File: src/rtl/game_pkg.sv
// Shared game types: operand codes and equation-builder state codes.
// Used by the equation accumulator, the HUD and the collision logic.
package game_pkg;

  // Latched operand, also shown on the HUD (00 none, 01 plus, 10 minus).
  typedef enum logic [1:0] {
    OP_NONE  = 2'b00,
    OP_PLUS  = 2'b01,
    OP_MINUS = 2'b10
  } op_t;

  // Equation builder phase, exported to the HUD as-is.
  typedef enum logic [1:0] {
    IDLE    = 2'b00,
    EXP_OP  = 2'b01,
    EXP_NUM = 2'b10,
    CHECK   = 2'b11
  } eq_state_t;

  // Decode operand hit pulses; PLUS (bit0) wins when both are set.
  function automatic op_t op_from_hit(input logic [1:0] hit);
    op_t op;
    if (hit[0]) begin
      op = OP_PLUS;
    end else if (hit[1]) begin
      op = OP_MINUS;
    end else begin
      op = OP_NONE;
    end
    return op;
  endfunction

endpackage

File: src/rtl/equation_accumulator_sat_alu.sv
// sat_alu: combinational saturating add/subtract.
// Ports:
//   a_i      accumulator operand (ACC_W)
//   b_i      number value, zero-extended to ACC_W (VAL_W)
//   op_i     operation; OP_NONE passes a_i through
//   result_o clamped result (ACC_W)
//   sat_o    set when the true result fell outside 0..2^ACC_W-1
module sat_alu
  import game_pkg::*;
#(
  parameter int ACC_W = 8,
  parameter int VAL_W = 4
) (
  input  logic [ACC_W-1:0] a_i,
  input  logic [VAL_W-1:0] b_i,
  input  op_t              op_i,
  output logic [ACC_W-1:0] result_o,
  output logic             sat_o
);

  logic [ACC_W-1:0] b_ext_s;
  logic [ACC_W:0]   sum_s;

  assign b_ext_s = ACC_W'(b_i);
  // One extra bit so the carry out reveals overflow; a sum of exactly max does not carry.
  assign sum_s   = {1'b0, a_i} + {1'b0, b_ext_s};

  // Select and clamp the result for the requested operation.
  always_comb begin
    result_o = a_i;
    sat_o    = 1'b0;
    case (op_i)
      OP_PLUS: begin
        if (sum_s[ACC_W]) begin
          result_o = {ACC_W{1'b1}};
          sat_o    = 1'b1;
        end else begin
          result_o = sum_s[ACC_W-1:0];
        end
      end
      OP_MINUS: begin
        // Equal operands give exactly zero and are not a saturation.
        if (b_ext_s > a_i) begin
          result_o = {ACC_W{1'b0}};
          sat_o    = 1'b1;
        end else begin
          result_o = a_i - b_ext_s;
        end
      end
      default: begin
        result_o = a_i;
        sat_o    = 1'b0;
      end
    endcase
  end

endmodule

File: src/rtl/equation_accumulator.sv
// equation_accumulator: builds "num op num [op num ...]" from collision hit pulses,
// evaluates it with saturating arithmetic and compares it to the level target.
// Ports:
//   clk, resetN            clock, asynchronous active-low reset
//   startOfFrame           frame-start pulse, re-arms the one-event-per-frame gate
//   gameRestart            synchronous clear of all state, beats any hit
//   numberHit/numberValues hit pulses and values of the number objects
//   operandHit             bit0 PLUS, bit1 MINUS hit pulses
//   targetValue            level target, compared in CHECK
//   accValue, pendingOp    running result and latched operand
//   phase, numberHide      HUD state code and consumed-object mask
//   targetReached, arithErr one-cycle registered pulses
//   score                  saturating count of reached targets
module equation_accumulator
  import game_pkg::*;
#(
  parameter int NUMBERS = 3,
  parameter int VAL_W   = 4,
  parameter int ACC_W   = 8,
  parameter int SCORE_W = 8
) (
  input  logic                     clk,
  input  logic                     resetN,
  input  logic                     startOfFrame,
  input  logic                     gameRestart,
  input  logic [NUMBERS-1:0]       numberHit,
  input  logic [NUMBERS*VAL_W-1:0] numberValues,
  input  logic [1:0]               operandHit,
  input  logic [ACC_W-1:0]         targetValue,
  output logic [ACC_W-1:0]         accValue,
  output logic [1:0]               pendingOp,
  output logic [1:0]               phase,
  output logic [NUMBERS-1:0]       numberHide,
  output logic                     targetReached,
  output logic                     arithErr,
  output logic [SCORE_W-1:0]       score
);

  eq_state_t          state_q, state_d;
  op_t                pend_op_q, pend_op_d;
  logic [ACC_W-1:0]   acc_q, acc_d;
  logic [NUMBERS-1:0] hide_q, hide_d;
  logic [SCORE_W-1:0] score_q, score_d;
  logic               accept_flag_q, accept_flag_d;
  logic               tr_q, tr_d;
  logic               err_q, err_d;

  logic [NUMBERS-1:0] num_cand_s;
  logic [NUMBERS-1:0] num_onehot_s;
  logic               num_valid_s;
  logic [VAL_W-1:0]   num_val_s;
  logic               op_valid_s;
  op_t                op_sel_s;
  logic               can_accept_s;
  logic               accepted_s;
  logic [ACC_W-1:0]   alu_result_s;
  logic               alu_sat_s;

  // Hits on already-consumed objects never count, not even towards the frame gate.
  assign num_cand_s   = numberHit & ~hide_q;
  assign op_valid_s   = |operandHit;
  assign op_sel_s     = op_from_hit(operandHit);
  // A startOfFrame in the same cycle as a hit re-arms the gate before the hit is judged.
  assign can_accept_s = ~accept_flag_q | startOfFrame;

  // Lowest-index visible number hit; scanning downwards lets the lowest index win.
  always_comb begin
    num_valid_s  = 1'b0;
    num_onehot_s = {NUMBERS{1'b0}};
    num_val_s    = {VAL_W{1'b0}};
    for (int i = NUMBERS - 1; i >= 0; i--) begin
      if (num_cand_s[i]) begin
        num_valid_s     = 1'b1;
        num_onehot_s    = {NUMBERS{1'b0}};
        num_onehot_s[i] = 1'b1;
        num_val_s       = numberValues[i*VAL_W +: VAL_W];
      end else begin
        num_valid_s = num_valid_s;
      end
    end
  end

  sat_alu #(
    .ACC_W (ACC_W),
    .VAL_W (VAL_W)
  ) u_sat_alu (
    .a_i      (acc_q),
    .b_i      (num_val_s),
    .op_i     (pend_op_q),
    .result_o (alu_result_s),
    .sat_o    (alu_sat_s)
  );

  // Next-state and datapath updates; each state only reacts to the event kind it expects.
  always_comb begin
    state_d    = state_q;
    pend_op_d  = pend_op_q;
    acc_d      = acc_q;
    hide_d     = hide_q;
    score_d    = score_q;
    tr_d       = 1'b0;
    err_d      = 1'b0;
    accepted_s = 1'b0;
    case (state_q)
      IDLE: begin
        if (can_accept_s && num_valid_s) begin
          acc_d      = ACC_W'(num_val_s);
          hide_d     = hide_q | num_onehot_s;
          state_d    = EXP_OP;
          accepted_s = 1'b1;
        end else begin
          state_d = IDLE;
        end
      end
      EXP_OP: begin
        if (can_accept_s && op_valid_s) begin
          pend_op_d  = op_sel_s;
          state_d    = EXP_NUM;
          accepted_s = 1'b1;
        end else begin
          state_d = EXP_OP;
        end
      end
      EXP_NUM: begin
        if (can_accept_s && num_valid_s) begin
          acc_d      = alu_result_s;
          err_d      = alu_sat_s;
          hide_d     = hide_q | num_onehot_s;
          pend_op_d  = OP_NONE;
          state_d    = CHECK;
          accepted_s = 1'b1;
        end else begin
          state_d = EXP_NUM;
        end
      end
      CHECK: begin
        // Objects reappear after every evaluation; a miss keeps the chain going.
        hide_d = {NUMBERS{1'b0}};
        if (acc_q == targetValue) begin
          tr_d    = 1'b1;
          acc_d   = {ACC_W{1'b0}};
          state_d = IDLE;
          if (score_q == {SCORE_W{1'b1}}) begin
            score_d = score_q;
          end else begin
            score_d = score_q + SCORE_W'(1);
          end
        end else begin
          state_d = EXP_OP;
        end
      end
      default: begin
        state_d = IDLE;
      end
    endcase

    if (accepted_s) begin
      accept_flag_d = 1'b1;
    end else if (startOfFrame) begin
      accept_flag_d = 1'b0;
    end else begin
      accept_flag_d = accept_flag_q;
    end
  end

  // State registers: async reset, gameRestart clears everything and wins over hits.
  always_ff @(posedge clk or negedge resetN) begin
    if (!resetN) begin
      state_q       <= IDLE;
      pend_op_q     <= OP_NONE;
      acc_q         <= {ACC_W{1'b0}};
      hide_q        <= {NUMBERS{1'b0}};
      score_q       <= {SCORE_W{1'b0}};
      accept_flag_q <= 1'b0;
      tr_q          <= 1'b0;
      err_q         <= 1'b0;
    end else if (gameRestart) begin
      state_q       <= IDLE;
      pend_op_q     <= OP_NONE;
      acc_q         <= {ACC_W{1'b0}};
      hide_q        <= {NUMBERS{1'b0}};
      score_q       <= {SCORE_W{1'b0}};
      accept_flag_q <= 1'b0;
      tr_q          <= 1'b0;
      err_q         <= 1'b0;
    end else begin
      state_q       <= state_d;
      pend_op_q     <= pend_op_d;
      acc_q         <= acc_d;
      hide_q        <= hide_d;
      score_q       <= score_d;
      accept_flag_q <= accept_flag_d;
      tr_q          <= tr_d;
      err_q         <= err_d;
    end
  end

  assign accValue      = acc_q;
  assign pendingOp     = pend_op_q;
  assign phase         = state_q;
  assign numberHide    = hide_q;
  assign targetReached = tr_q;
  assign arithErr      = err_q;
  assign score         = score_q;

endmodule

File: config.mk
export PLATFORM = ihp-sg13g2
export DESIGN_NAME = equation_accumulator
export DESIGN_NICKNAME = d
export VERILOG_FILES = /design/src/rtl/game_pkg.sv /design/src/rtl/equation_accumulator_sat_alu.sv /design/src/rtl/equation_accumulator.sv
export SDC_FILE = /design/constraint.sdc
export NUM_CORES = 1
export LEC_CHECK = 0
export BUFFER_PORTS_ARGS = -buffer_cell sg13g2_buf_2
export CORE_ASPECT_RATIO = 2
export CORE_MARGIN = 24
export CORE_UTILIZATION = 35
export CTS_CLUSTER_SIZE = 5
export DETAILED_ROUTE_END_ITERATION = 7
export PLACE_DENSITY = 0.57
export SYNTH_ARGS = -nofsm -noshare
export SYNTH_HDL_FRONTEND = slang
export SYNTH_SLANG_ARGS = --single-unit
File: constraint.sdc
create_clock -name clk -period 1.95 [get_ports clk]
set_input_delay 0.4875 -clock clk [delete_from_list [all_inputs] [get_ports clk]]
set_output_delay 0.4875 -clock clk [all_outputs]
set_load 0.03 [all_outputs]
==> out/metrics.yaml, run 1 <==
cts.sinks: 26
cts-root-buf: "buf_8"
metal3WireLength_mm: 3.13
synthesis.area_um2: 3670
wl_per_cell_um: 26.8
power.leakage_nw: 355
path_class: "in2reg"
run_status: "finished clean"
grt_start_max_net_pins: 9
route.antenna.remaining_nets: 0
timing.critical_path.slowest_stage_cell: "or4_1"
cpLargestDelayFamily: "simple AND/OR/NAND/NOR gates"
period_share: 0.933
h-tree-depth: 2
placement.io_buffers: 53
clockPowerShare: 0.207
r2r_setup_slack_ns: 0.28
hpwlAfterDp_mm: 8.29
startpoint_type: "primary input"
cts_tree: "built"
worst_ep_arrival_time_ns: 1.82
initial_core_util: 0.365
global_route_wire_length_before_repair_mm: 14.7
synthToLayoutAreaGrowth_pct: 23.4
post-synth-top-area-cell: "dfrbpq_1"
pwr-share-comb: 0.284
n_tap_cell: 0
critical_path.n_buffers_inverters: 3
synth_area_per_cell_um2: 14.1
finish.instance_area_um2: 4530
die_area_um2: 23200
synth.net_count: 290
synth_simple_gate_area_frac: 0.335
fraction_of_layout_cells_with_a_size_suffix_above_1: 0.202
yosysUniqueCellTypes: 34
number_of_global_route_vias_before_repair: 2148
globalRoute.totalOverflow: 0
ys_top_cells_by_area: "dfrbpq_1, a21oi_1, nor2_1"
place_area_um2: 4380
dr_total_vias: 2289
top_cells_by_instance_count_after_synthesis: "dfrbpq_1, a21oi_1, nor2_1, nor3_1, o21ai_1"
timing.critical_path.fanout_max: 6
clk_latency_worst_skew_pair_ns: 0.14
placeableCoreArea_um2: 10100
routed_wl_mm: 9.69
internal_power_mw: 1.14
synth_comb_area_leader: "simple AND/OR/NAND/NOR gates"
yosys.area_share.xor_xnor: 0.0791
power.share.sequential: 0.509
slew_viol_final: 0
routed_via_density: 6.34
setup-violations-final: 0
die_y_um: 193
antenna_found_initial: 0
rsz0062_at_grt: "no"
fmaxAchievable_mhz: 550
globalRouteTotalUtil: 0.0584
finish.net_count: 390
design.portCount: 54
clock-skew-final_ns: 0.00110
die_width_um: 120
end_kind: "flop"
synth_compound_area_frac: 0.175
netlist_instances: 261
final_hold_vio_count: 0
diodes_inserted: 0
core.rowCount: 37
synth_largest_type_area_fraction: 0.347
metal2Wirelength_mm: 6.03
switching_share: 0.266
netSwitchingPower_mw: 0.413
critPathMaxStageDelay_ns: 0.21
pin_slew_with_the_least_headroom_to_its_limit_ns: 0.503
clock_buffer_count_from_cts: 5
drtPass1Iterations: 4
metal4RoutedLength_um: 526
max_cap_violations: 0
drcViolationCount: 0
gp_routability_congestion: 0.525
yosysMostFrequentCell: "dfrbpq_1"
slew_headroom: 0.799
clock_tree.buffer_depth: 2
yosysWarnings: 1
postSynthRegisterBits: 26
clkTransAtPathRegs_ns: 0.03
path_cells: "buf_2 -> nor2b_2 -> nand4_1 -> buf_1 -> a21oi_2 -> o21ai_1 -> buf_2 -> a21oi_2 -> nand2_2 -> or4_1 -> nand4_1 -> nand3_1"
max_fanout_violation_count: 0
muxShareOfSynthArea: 0.0109
detailedRoute.firstIterationViolations: 223
period_needed_ns: 1.82
hold_class: "reg2reg"
timing.critical_path.required_ns: 1.96
synthFlopType: "dfrbpq_1"
power_per_cell_area_nw_per_um2: 343
irDropWorstVdd_uv: 1380
power.total_mw: 1.55
synth.yosys.seq_area_share: 0.347
## area by class of cell
class | instances | area [µm²]
fill | 686 | 5540
multi-input combinational | 213 | 2210
sequential | 26 | 1270
timing repair buffer | 103 | 856
clock buffer | 5 | 118
inverter | 12 | 65.3
clock inverter | 2 | 10.9
## power groups by stage
stage	combinational, mW	clock, mW	sequential, mW
after global placement	0.432	0	0.799
after detailed placement	0.433	0	0.798
after global routing	0.485	0.352	0.795
final	0.441	0.322	0.792
after CTS	0.435	0.328	0.792
after floorplan	0.258	0	0.823
## layer usage
layer / global-route usage / vias up / share of wire
Metal1: - / 1155 / -
Metal2: 0.183 / 1041 / 0.62
Metal3: 0.0638 / 93 / 0.32
Metal4: 0.00143 / 0 / 0.054
Metal5: 0 / - / 0
## metrics by stage
stage | std cells | util | setup slack (ns) | hold slack (ns) | TNS (ns)
2_1_floorplan | 261 | - | 0.191 | 0.368 | 0
3_3_place_gp | 352 | 0.435 | 0.0174 | 0.304 | 0
3_5_place_dp | 352 | 0.435 | -0.0250 | 0.303 | -0.0250
4_1_cts | 359 | 0.448 | 0.125 | 0.312 | 0
5_1_grt | 361 | 0.450 | 0.00574 | 0.332 | 0
6_report | 361 | 0.450 | 0.131 | 0.309 | 0
## registers in the layout, indices dropped and copies added, names as in the netlist
signal	flops
arithErr	1
accValue	8
targetReached	1
pendingOp	2
phase	2
score	8
numberHide	3
accept_flag_q	1
## worst reg2reg max path: cells and delay by family (launching register included)
kind | cells | stage delay (ns)
AO/OA/AOI/OAI | 3 | 0.30
flip-flops | 1 | 0.21
buffers and inverters | 2 | 0.19
multiplexers | 1 | 0.19
AND/OR/NAND/NOR | 5 | 0.64
## logic make-up (layout without fill, tap and decap cells)
family / Yosys count / after routing
AO/OA/AOI/OAI: 61 / 61
XOR/XNOR: 20 / 20
buffers and inverters: 22 / 122
flip-flops: 26 / 26
multiplexers: 2 / 2
AND/OR/NAND/NOR: 130 / 130
## cell usage in the layout (no fill, tap or decap), types with 5 or more instances in the layout
| cell type | instances |
|---|---|
| buf_2 | 56 |
| buf_1 | 46 |
| dfrbpq_1 | 26 |
| nor2_1 | 24 |
| a21oi_1 | 24 |
| nor3_1 | 15 |
| inv_1 | 14 |
| o21ai_1 | 14 |
| nand2_1 | 13 |
| and2_1 | 12 |
| xnor2_1 | 11 |
| nand3_1 | 10 |
| nor2b_1 | 10 |
| xor2_1 | 9 |
| a221oi_1 | 9 |
| nand4_1 | 8 |
| nor4_1 | 7 |
| nand2b_1 | 7 |
| nand3b_1 | 7 |
| a21o_1 | 7 |
| and3_1 | 5 |
| a22oi_1 | 5 |
| buf_8 | 5 |
## path summary, 6_finish.rpt
check                                endpoint           from  cells after the start
worst max-delay path              accValue[6]   numberHit[2]                     12
worst min-delay path                 score[6]       score[6]                      2
worst max register to register    accValue[6]  numberHide[0]                     11
worst min register to register       score[6]       score[6]                      2
max in group asynchronous       numberHide[2]         resetN                      3
min in group asynchronous        pendingOp[1]         resetN                      1
## repair_timing
action,CTS,global route
hold buffers,0,0
gates resized for setup,0,1
setup buffers,0,2
setup endpoints to repair,0,2
No activity file was read; power rests on OpenSTA's default activity.
==> inputs of run 2 (changes only) <==
Settings changed: ABC_AREA from default to 1, PLACE_DENSITY 0.57 to 0.58.
==> out/metrics.yaml, run 2 <==
timing.critical_path.fanout_max: 5
die_area_um2: 22700
top_cells_by_instance_count_after_synthesis: "nand2_1, inv_1, dfrbpq_1, nor2_1, a21oi_1"
placement.io_buffers: 53
final_hold_vio_count: 0
drtPass1Iterations: 4
synthFlopType: "dfrbpq_1"
startpoint_type: "primary input"
layout_common_cells: "buf_2, buf_1, nand2_1"
clock_buffer_count_from_cts: 5
worst_ep_arrival_time_ns: 1.91
timing.critical_path.required_ns: 2.02
mostFrequentLayoutCell: "buf_2"
gp_routability_congestion: 0.509
reg2reg_to: "accValue[6]"
cts.sinks: 26
path_class: "in2reg"
routed_wl_mm: 8.84
path_cells: "buf_16 -> inv_4 -> nor2_2 -> buf_1 -> nand2_1 -> nor2b_2 -> nand2_2 -> xnor2_1 -> nor2b_2 -> nor2b_2 -> nor2b_2 -> nor3_2 -> nand4_1 -> buf_2 -> buf_1 -> nand4_1 -> a21oi_1"
timing.critical_path.slowest_stage_cell: "nand4_1"
critPathMaxStageDelay_ns: 0.17
clock_tree.buffer_depth: 2
core.rowCount: 36
global_route_wire_length_before_repair_mm: 13.4
max_fanout_violation_count: 0
drcViolationCount: 0
clock-skew-final_ns: 0.00867
number_of_global_route_vias_before_repair: 2065
area_of_the_multi_input_gates_um2: 2040
rsz0062_at_grt: "yes"
run_status: "finished clean"
pin_slew_with_the_least_headroom_to_its_limit_ns: 0.327
netlist_instances: 286
synth.net_count: 315
setup-violations-final: 0
timing.reg2reg.worst_path_depth: 15
power_per_cell_area_nw_per_um2: 490
endpoint: "accValue[6]"
synthToLayoutAreaGrowth_pct: 30.8
design.portCount: 54
dr_total_vias: 2056
hpwlAfterDp_mm: 7.41
yosysUniqueCellTypes: 27
post-synth-top-area-cell: "dfrbpq_1"
synthesis.area_um2: 3540
die_width_um: 119
postSynthRegisterBits: 26
synth_largest_type_area_fraction: 0.360
ff_latch_area_um2: 1270
critPathLaunch: "numberHit[0]"
h-tree-depth: 2
synth.yosys.seq_area_share: 0.360
initial_core_util: 0.366
fmaxAchievable_mhz: 544
detailedRoute.firstIterationViolations: 115
period_needed_ns: 1.84
irDropWorstVdd_uv: 6620
clkTransAtPathRegs_ns: 0.05
globalRoute.totalOverflow: 0
yosysWarnings: 1
slew_headroom: 0.870
yosysMostFrequentCell: "nand2_1"
period_share: 0.944
cts.hold.buffers_added: 0
timing.critical_path.mode_cell: "nor2b_2"
final.fill_count: 638
slew_viol_final: 0
synth_area_per_cell_um2: 12.4
finish.net_count: 431
end_kind: "flop"
cts_tree: "built"
diodes_inserted: 0
cts-root-buf: "buf_4"
wl_per_cell_um: 22.0
grt_start_max_net_pins: 9
route.antenna.remaining_nets: 0
antenna_found_initial: 0
max_cap_violations: 0
r2r_setup_slack_ns: 0.21
hold_class: "reg2reg"
rr_startpoint: "numberHide[0]"
ys_top_cells_by_area: "dfrbpq_1, nand2_1, a21oi_1"
power.total_mw: 2.27
globalRouteTotalUtil: 0.0548
placeableCoreArea_um2: 9670
clk_latency_worst_skew_pair_ns: 0.20
routed_via_density: 5.11
power.leakage_nw: 331
die_y_um: 190
fraction_of_layout_cells_with_a_size_suffix_above_1: 0.289
n_tap_cell: 0
final_core_util: 0.479
==> run 2: kinds of logic (layout without fill, tap and decap cells) <==
group           Yosys count  in the layout  synth area share
buf+inv                  45            161            0.0769
flops                    26             26             0.360
simple gates            164            164             0.407
xor+xnor                 15             15            0.0615
compound gates           36             36            0.0943
==> run 2: through the flow <==
| stage | cell area (µm²) | setup TNS [ns] | hold WS (ns) | setup WS (ns) | std cells |
|---|---|---|---|---|---|
| finish | 4630 | 0 | 0.300 | 0.110 | 402 |
| floorplan | 3540 | 0 | 0.373 | 0.149 | 286 |
| CTS | 4450 | 0 | 0.304 | 0.0813 | 393 |
| global route | 4630 | -0.112 | 0.330 | -0.0344 | 402 |
| detailed placement | 4370 | -0.661 | 0.289 | -0.139 | 386 |
| global placement | 4370 | -0.414 | 0.289 | -0.0916 | 386 |
==> run 2: how the worst min path moves through the flow <==
stage,startpoint,cells after the start,to
2_1_floorplan,numberHide[2],2,numberHide[2]
3_3_place_gp,score[6],1,score[6]
3_5_place_dp,score[6],1,score[6]
4_1_cts,score[6],1,score[6]
5_1_grt,score[6],1,score[6]
6_report,score[6],1,score[6]
==> run 2: worst max-delay path: cells and delay by family <==
kind / cells / cell delay [ns]
and+or+nand+nor: 10 / 0.86
AOI/OAI and AO/OA: 1 / 0.07
xor gates and xnor gates: 1 / 0.13
buffers and inverters: 5 / 0.36
==> run 2: per-layer routing <==
| layer | GRT usage | wire length (µm) | part of all wire |
|---|---|---|---|
| Metal5 | 0 | 0 | 0 |
| Metal2 | 0.160 | 5380 | 0.61 |
| Metal3 | 0.0693 | 3110 | 0.35 |
| Metal4 | 0 | 356 | 0.040 |
==> run 2: where the power goes <==
part / internal (mW) / total, mW / switching, mW
clock network: 0.0981 / 0.218 / 0.119
registers: 0.858 / 0.938 / 0.0800
logic: 0.480 / 1.11 / 0.631
==> run 2: repair_timing <==
| action | 4_1_cts | 5_1_grt |
|---|---|---|
| gates resized for setup | 0 | 20 |
| endpoints found under the setup margin | 0 | 9 |
| setup buffers | 0 | 9 |
==> run 2: cell type report <==
cell class / instances / area share
multi-input combinational: 215 / 0.440
clock inverter: 2 / 0.00235
inverter: 42 / 0.0537
clock buffer: 5 / 0.0157
sequential: 26 / 0.275
timing repair buffer: 112 / 0.213
==> inputs of run 3 (changes only) <==
==> constraint.sdc (replaced) <==
create_clock -name clk -period 2.39 [get_ports clk]
set_input_delay 0.1195 -clock clk [delete_from_list [all_inputs] [get_ports clk]]
set_output_delay 0.1195 -clock clk [all_outputs]
set_load 0.03 [all_outputs]
==> out/metrics.yaml, run 3 (synthesis results as in run 2) <==
power.leakage_nw: 357
hold_class: "in2reg"
dr_total_vias: 2003
internal_power_mw: 1.07
whs_ns: 0.0740
number_of_global_route_vias_before_repair: 1934
path_class: "reg2reg"
globalRoute.totalOverflow: 0
diodes_inserted: 0
placed_cell_count: 344
max_cap_violations: 0
timing.reg2reg.worst_path_depth: 17
slew_viol_final: 0
setup-violations-final: 0
rsz0062_at_grt: "no"
cts.hold.buffers_added: 0
worst_ep_arrival_time_ns: 2.02
detailedRoute.firstIterationViolations: 155
period_needed_ns: 1.92
power_per_cell_area_nw_per_um2: 416
routed_wl_mm: 8.90
fraction_of_layout_cells_with_a_size_suffix_above_1: 0.265
initial_core_util: 0.366
clock-skew-final_ns: 0.0119
end_kind: "flop"
globalRouteTotalUtil: 0.0552
die_area_um2: 22700
routed_via_density: 5.71
pwr-share-comb: 0.445
hpwlAfterDp_mm: 7.43
timing.critical_path.fanout_max: 5
worst_slack_ns: 0.470
switching_share: 0.379
clk_latency_worst_skew_pair_ns: 0.21
drcViolationCount: 0
metal2Wirelength_mm: 5.40
startpoint_type: "flop"
reg2reg_to: "accValue[4]"
worstHoldPathCells: 2
netSwitchingPower_mw: 0.652
timing.critical_path.required_ns: 2.49
r2r_setup_slack_ns: 0.47
cts_tree: "built"
period_share: 0.803
pin_slew_with_the_least_headroom_to_its_limit_ns: 0.360
die_width_um: 119
die_y_um: 190
global_route_wire_length_before_repair_mm: 13.5
power.share.sequential: 0.445
finish.net_count: 380
final_hold_vio_count: 0
mostFrequentLayoutCell: "buf_2"
cts.sinks: 26
h-tree-depth: 2
n_tap_cell: 0
clkTransAtPathRegs_ns: 0.06
wl_per_cell_um: 25.4
irDropWorstVdd_uv: 4590
metal3WireLength_mm: 3.08
final_core_util: 0.427
placement.io_buffers: 53
drtPass1Iterations: 4
max_fanout_violation_count: 0
placeableCoreArea_um2: 9670
synthToLayoutAreaGrowth_pct: 16.8
pre_cts_ws_ns: 0.479
routed.top_layer: "Metal4"
design.portCount: 54
antenna_found_initial: 0
cts_post_setup_buffers_inserted: 0
holdPathEnd: "accept_flag_q"
hold_path.startpoint: "gameRestart"
slew_headroom: 0.856
fin_tns_setup_ns: 0
route.antenna.remaining_nets: 0
clock_buffer_count_from_cts: 5
gp_routability_congestion: 0.510
rr_startpoint: "numberHide[0]"
run_status: "finished clean"
layout_common_cells: "buf_2, nand2_1, inv_1"
cts-root-buf: "buf_4"
clockPowerShare: 0.110
core.rowCount: 36
metal4RoutedLength_um: 416
fmaxAchievable_mhz: 521
clock_tree.buffer_depth: 2
cts.repair.resized: 0
fin_cells: 351
grt_start_max_net_pins: 9
run 3: cell types whose count changed in the layout (fill, tap and decap cells not counted), sizes merged:
cell / delta
buf: -51
run 3: how the worst max path moves through the flow:
stage,from,end,depth (start not counted)
3_5_place_dp,numberHide[0],accValue[4],17
6_report,numberHide[0],accValue[4],17
3_3_place_gp,numberHit[0],accValue[4],19
4_1_cts,numberHide[0],accValue[4],17
2_1_floorplan,numberHide[0],accValue[1],16
5_1_grt,numberHide[0],accValue[1],17
run 3: power by group through the flow:
stage	combinational (mW)	clock [mW]	sequential (mW)
3_3_place_gp	0.767	0	0.774
2_1_floorplan	0.488	0	0.828
5_1_grt	0.853	0.213	0.775
6_report	0.766	0.189	0.764
3_5_place_dp	0.766	0	0.775
4_1_cts	0.772	0.194	0.766
run 3: routing by layer:
metal	GRT usage	up-vias
Metal1	-	1062
Metal3	0.0672	57
Metal5	0	-
Metal4	0.00124	0
Metal2	0.164	884
run 3: final cells by class:
class	count	area, µm²
Timing Repair Buffer	61	539
Fill cell	655	5540
Multi-Input combinational cell	215	1990
Clock inverter	2	10.9
Clock buffer	5	72.6
Inverter	42	243
Sequential cell	26	1270
run 3: worst max-delay path, cell delays in order, from the launching register on:
cell,delay (ns)
dfrbpq_1,0.23
nor2_2,0.13
nand2_1,0.07
nand2_1,0.06
nor2_1,0.08
nor2_1,0.12
a21oi_1,0.15
nor2_1,0.11
nor2b_1,0.09
nor2_2,0.07
nor2b_1,0.08
nor2_2,0.07
nand3_1,0.11
nor3_2,0.21
nor2b_1,0.09
nand2_1,0.04
nand2_1,0.06
nand2_2,0.04
run 3: through the flow:
step | total power, mW | instance area, µm²
final | 1.72 | 4130
after global routing | 1.84 | 4130
after CTS | 1.73 | 4130
after detailed placement | 1.54 | 4050
after global placement | 1.54 | 4050
after floorplan | 1.32 | 3540
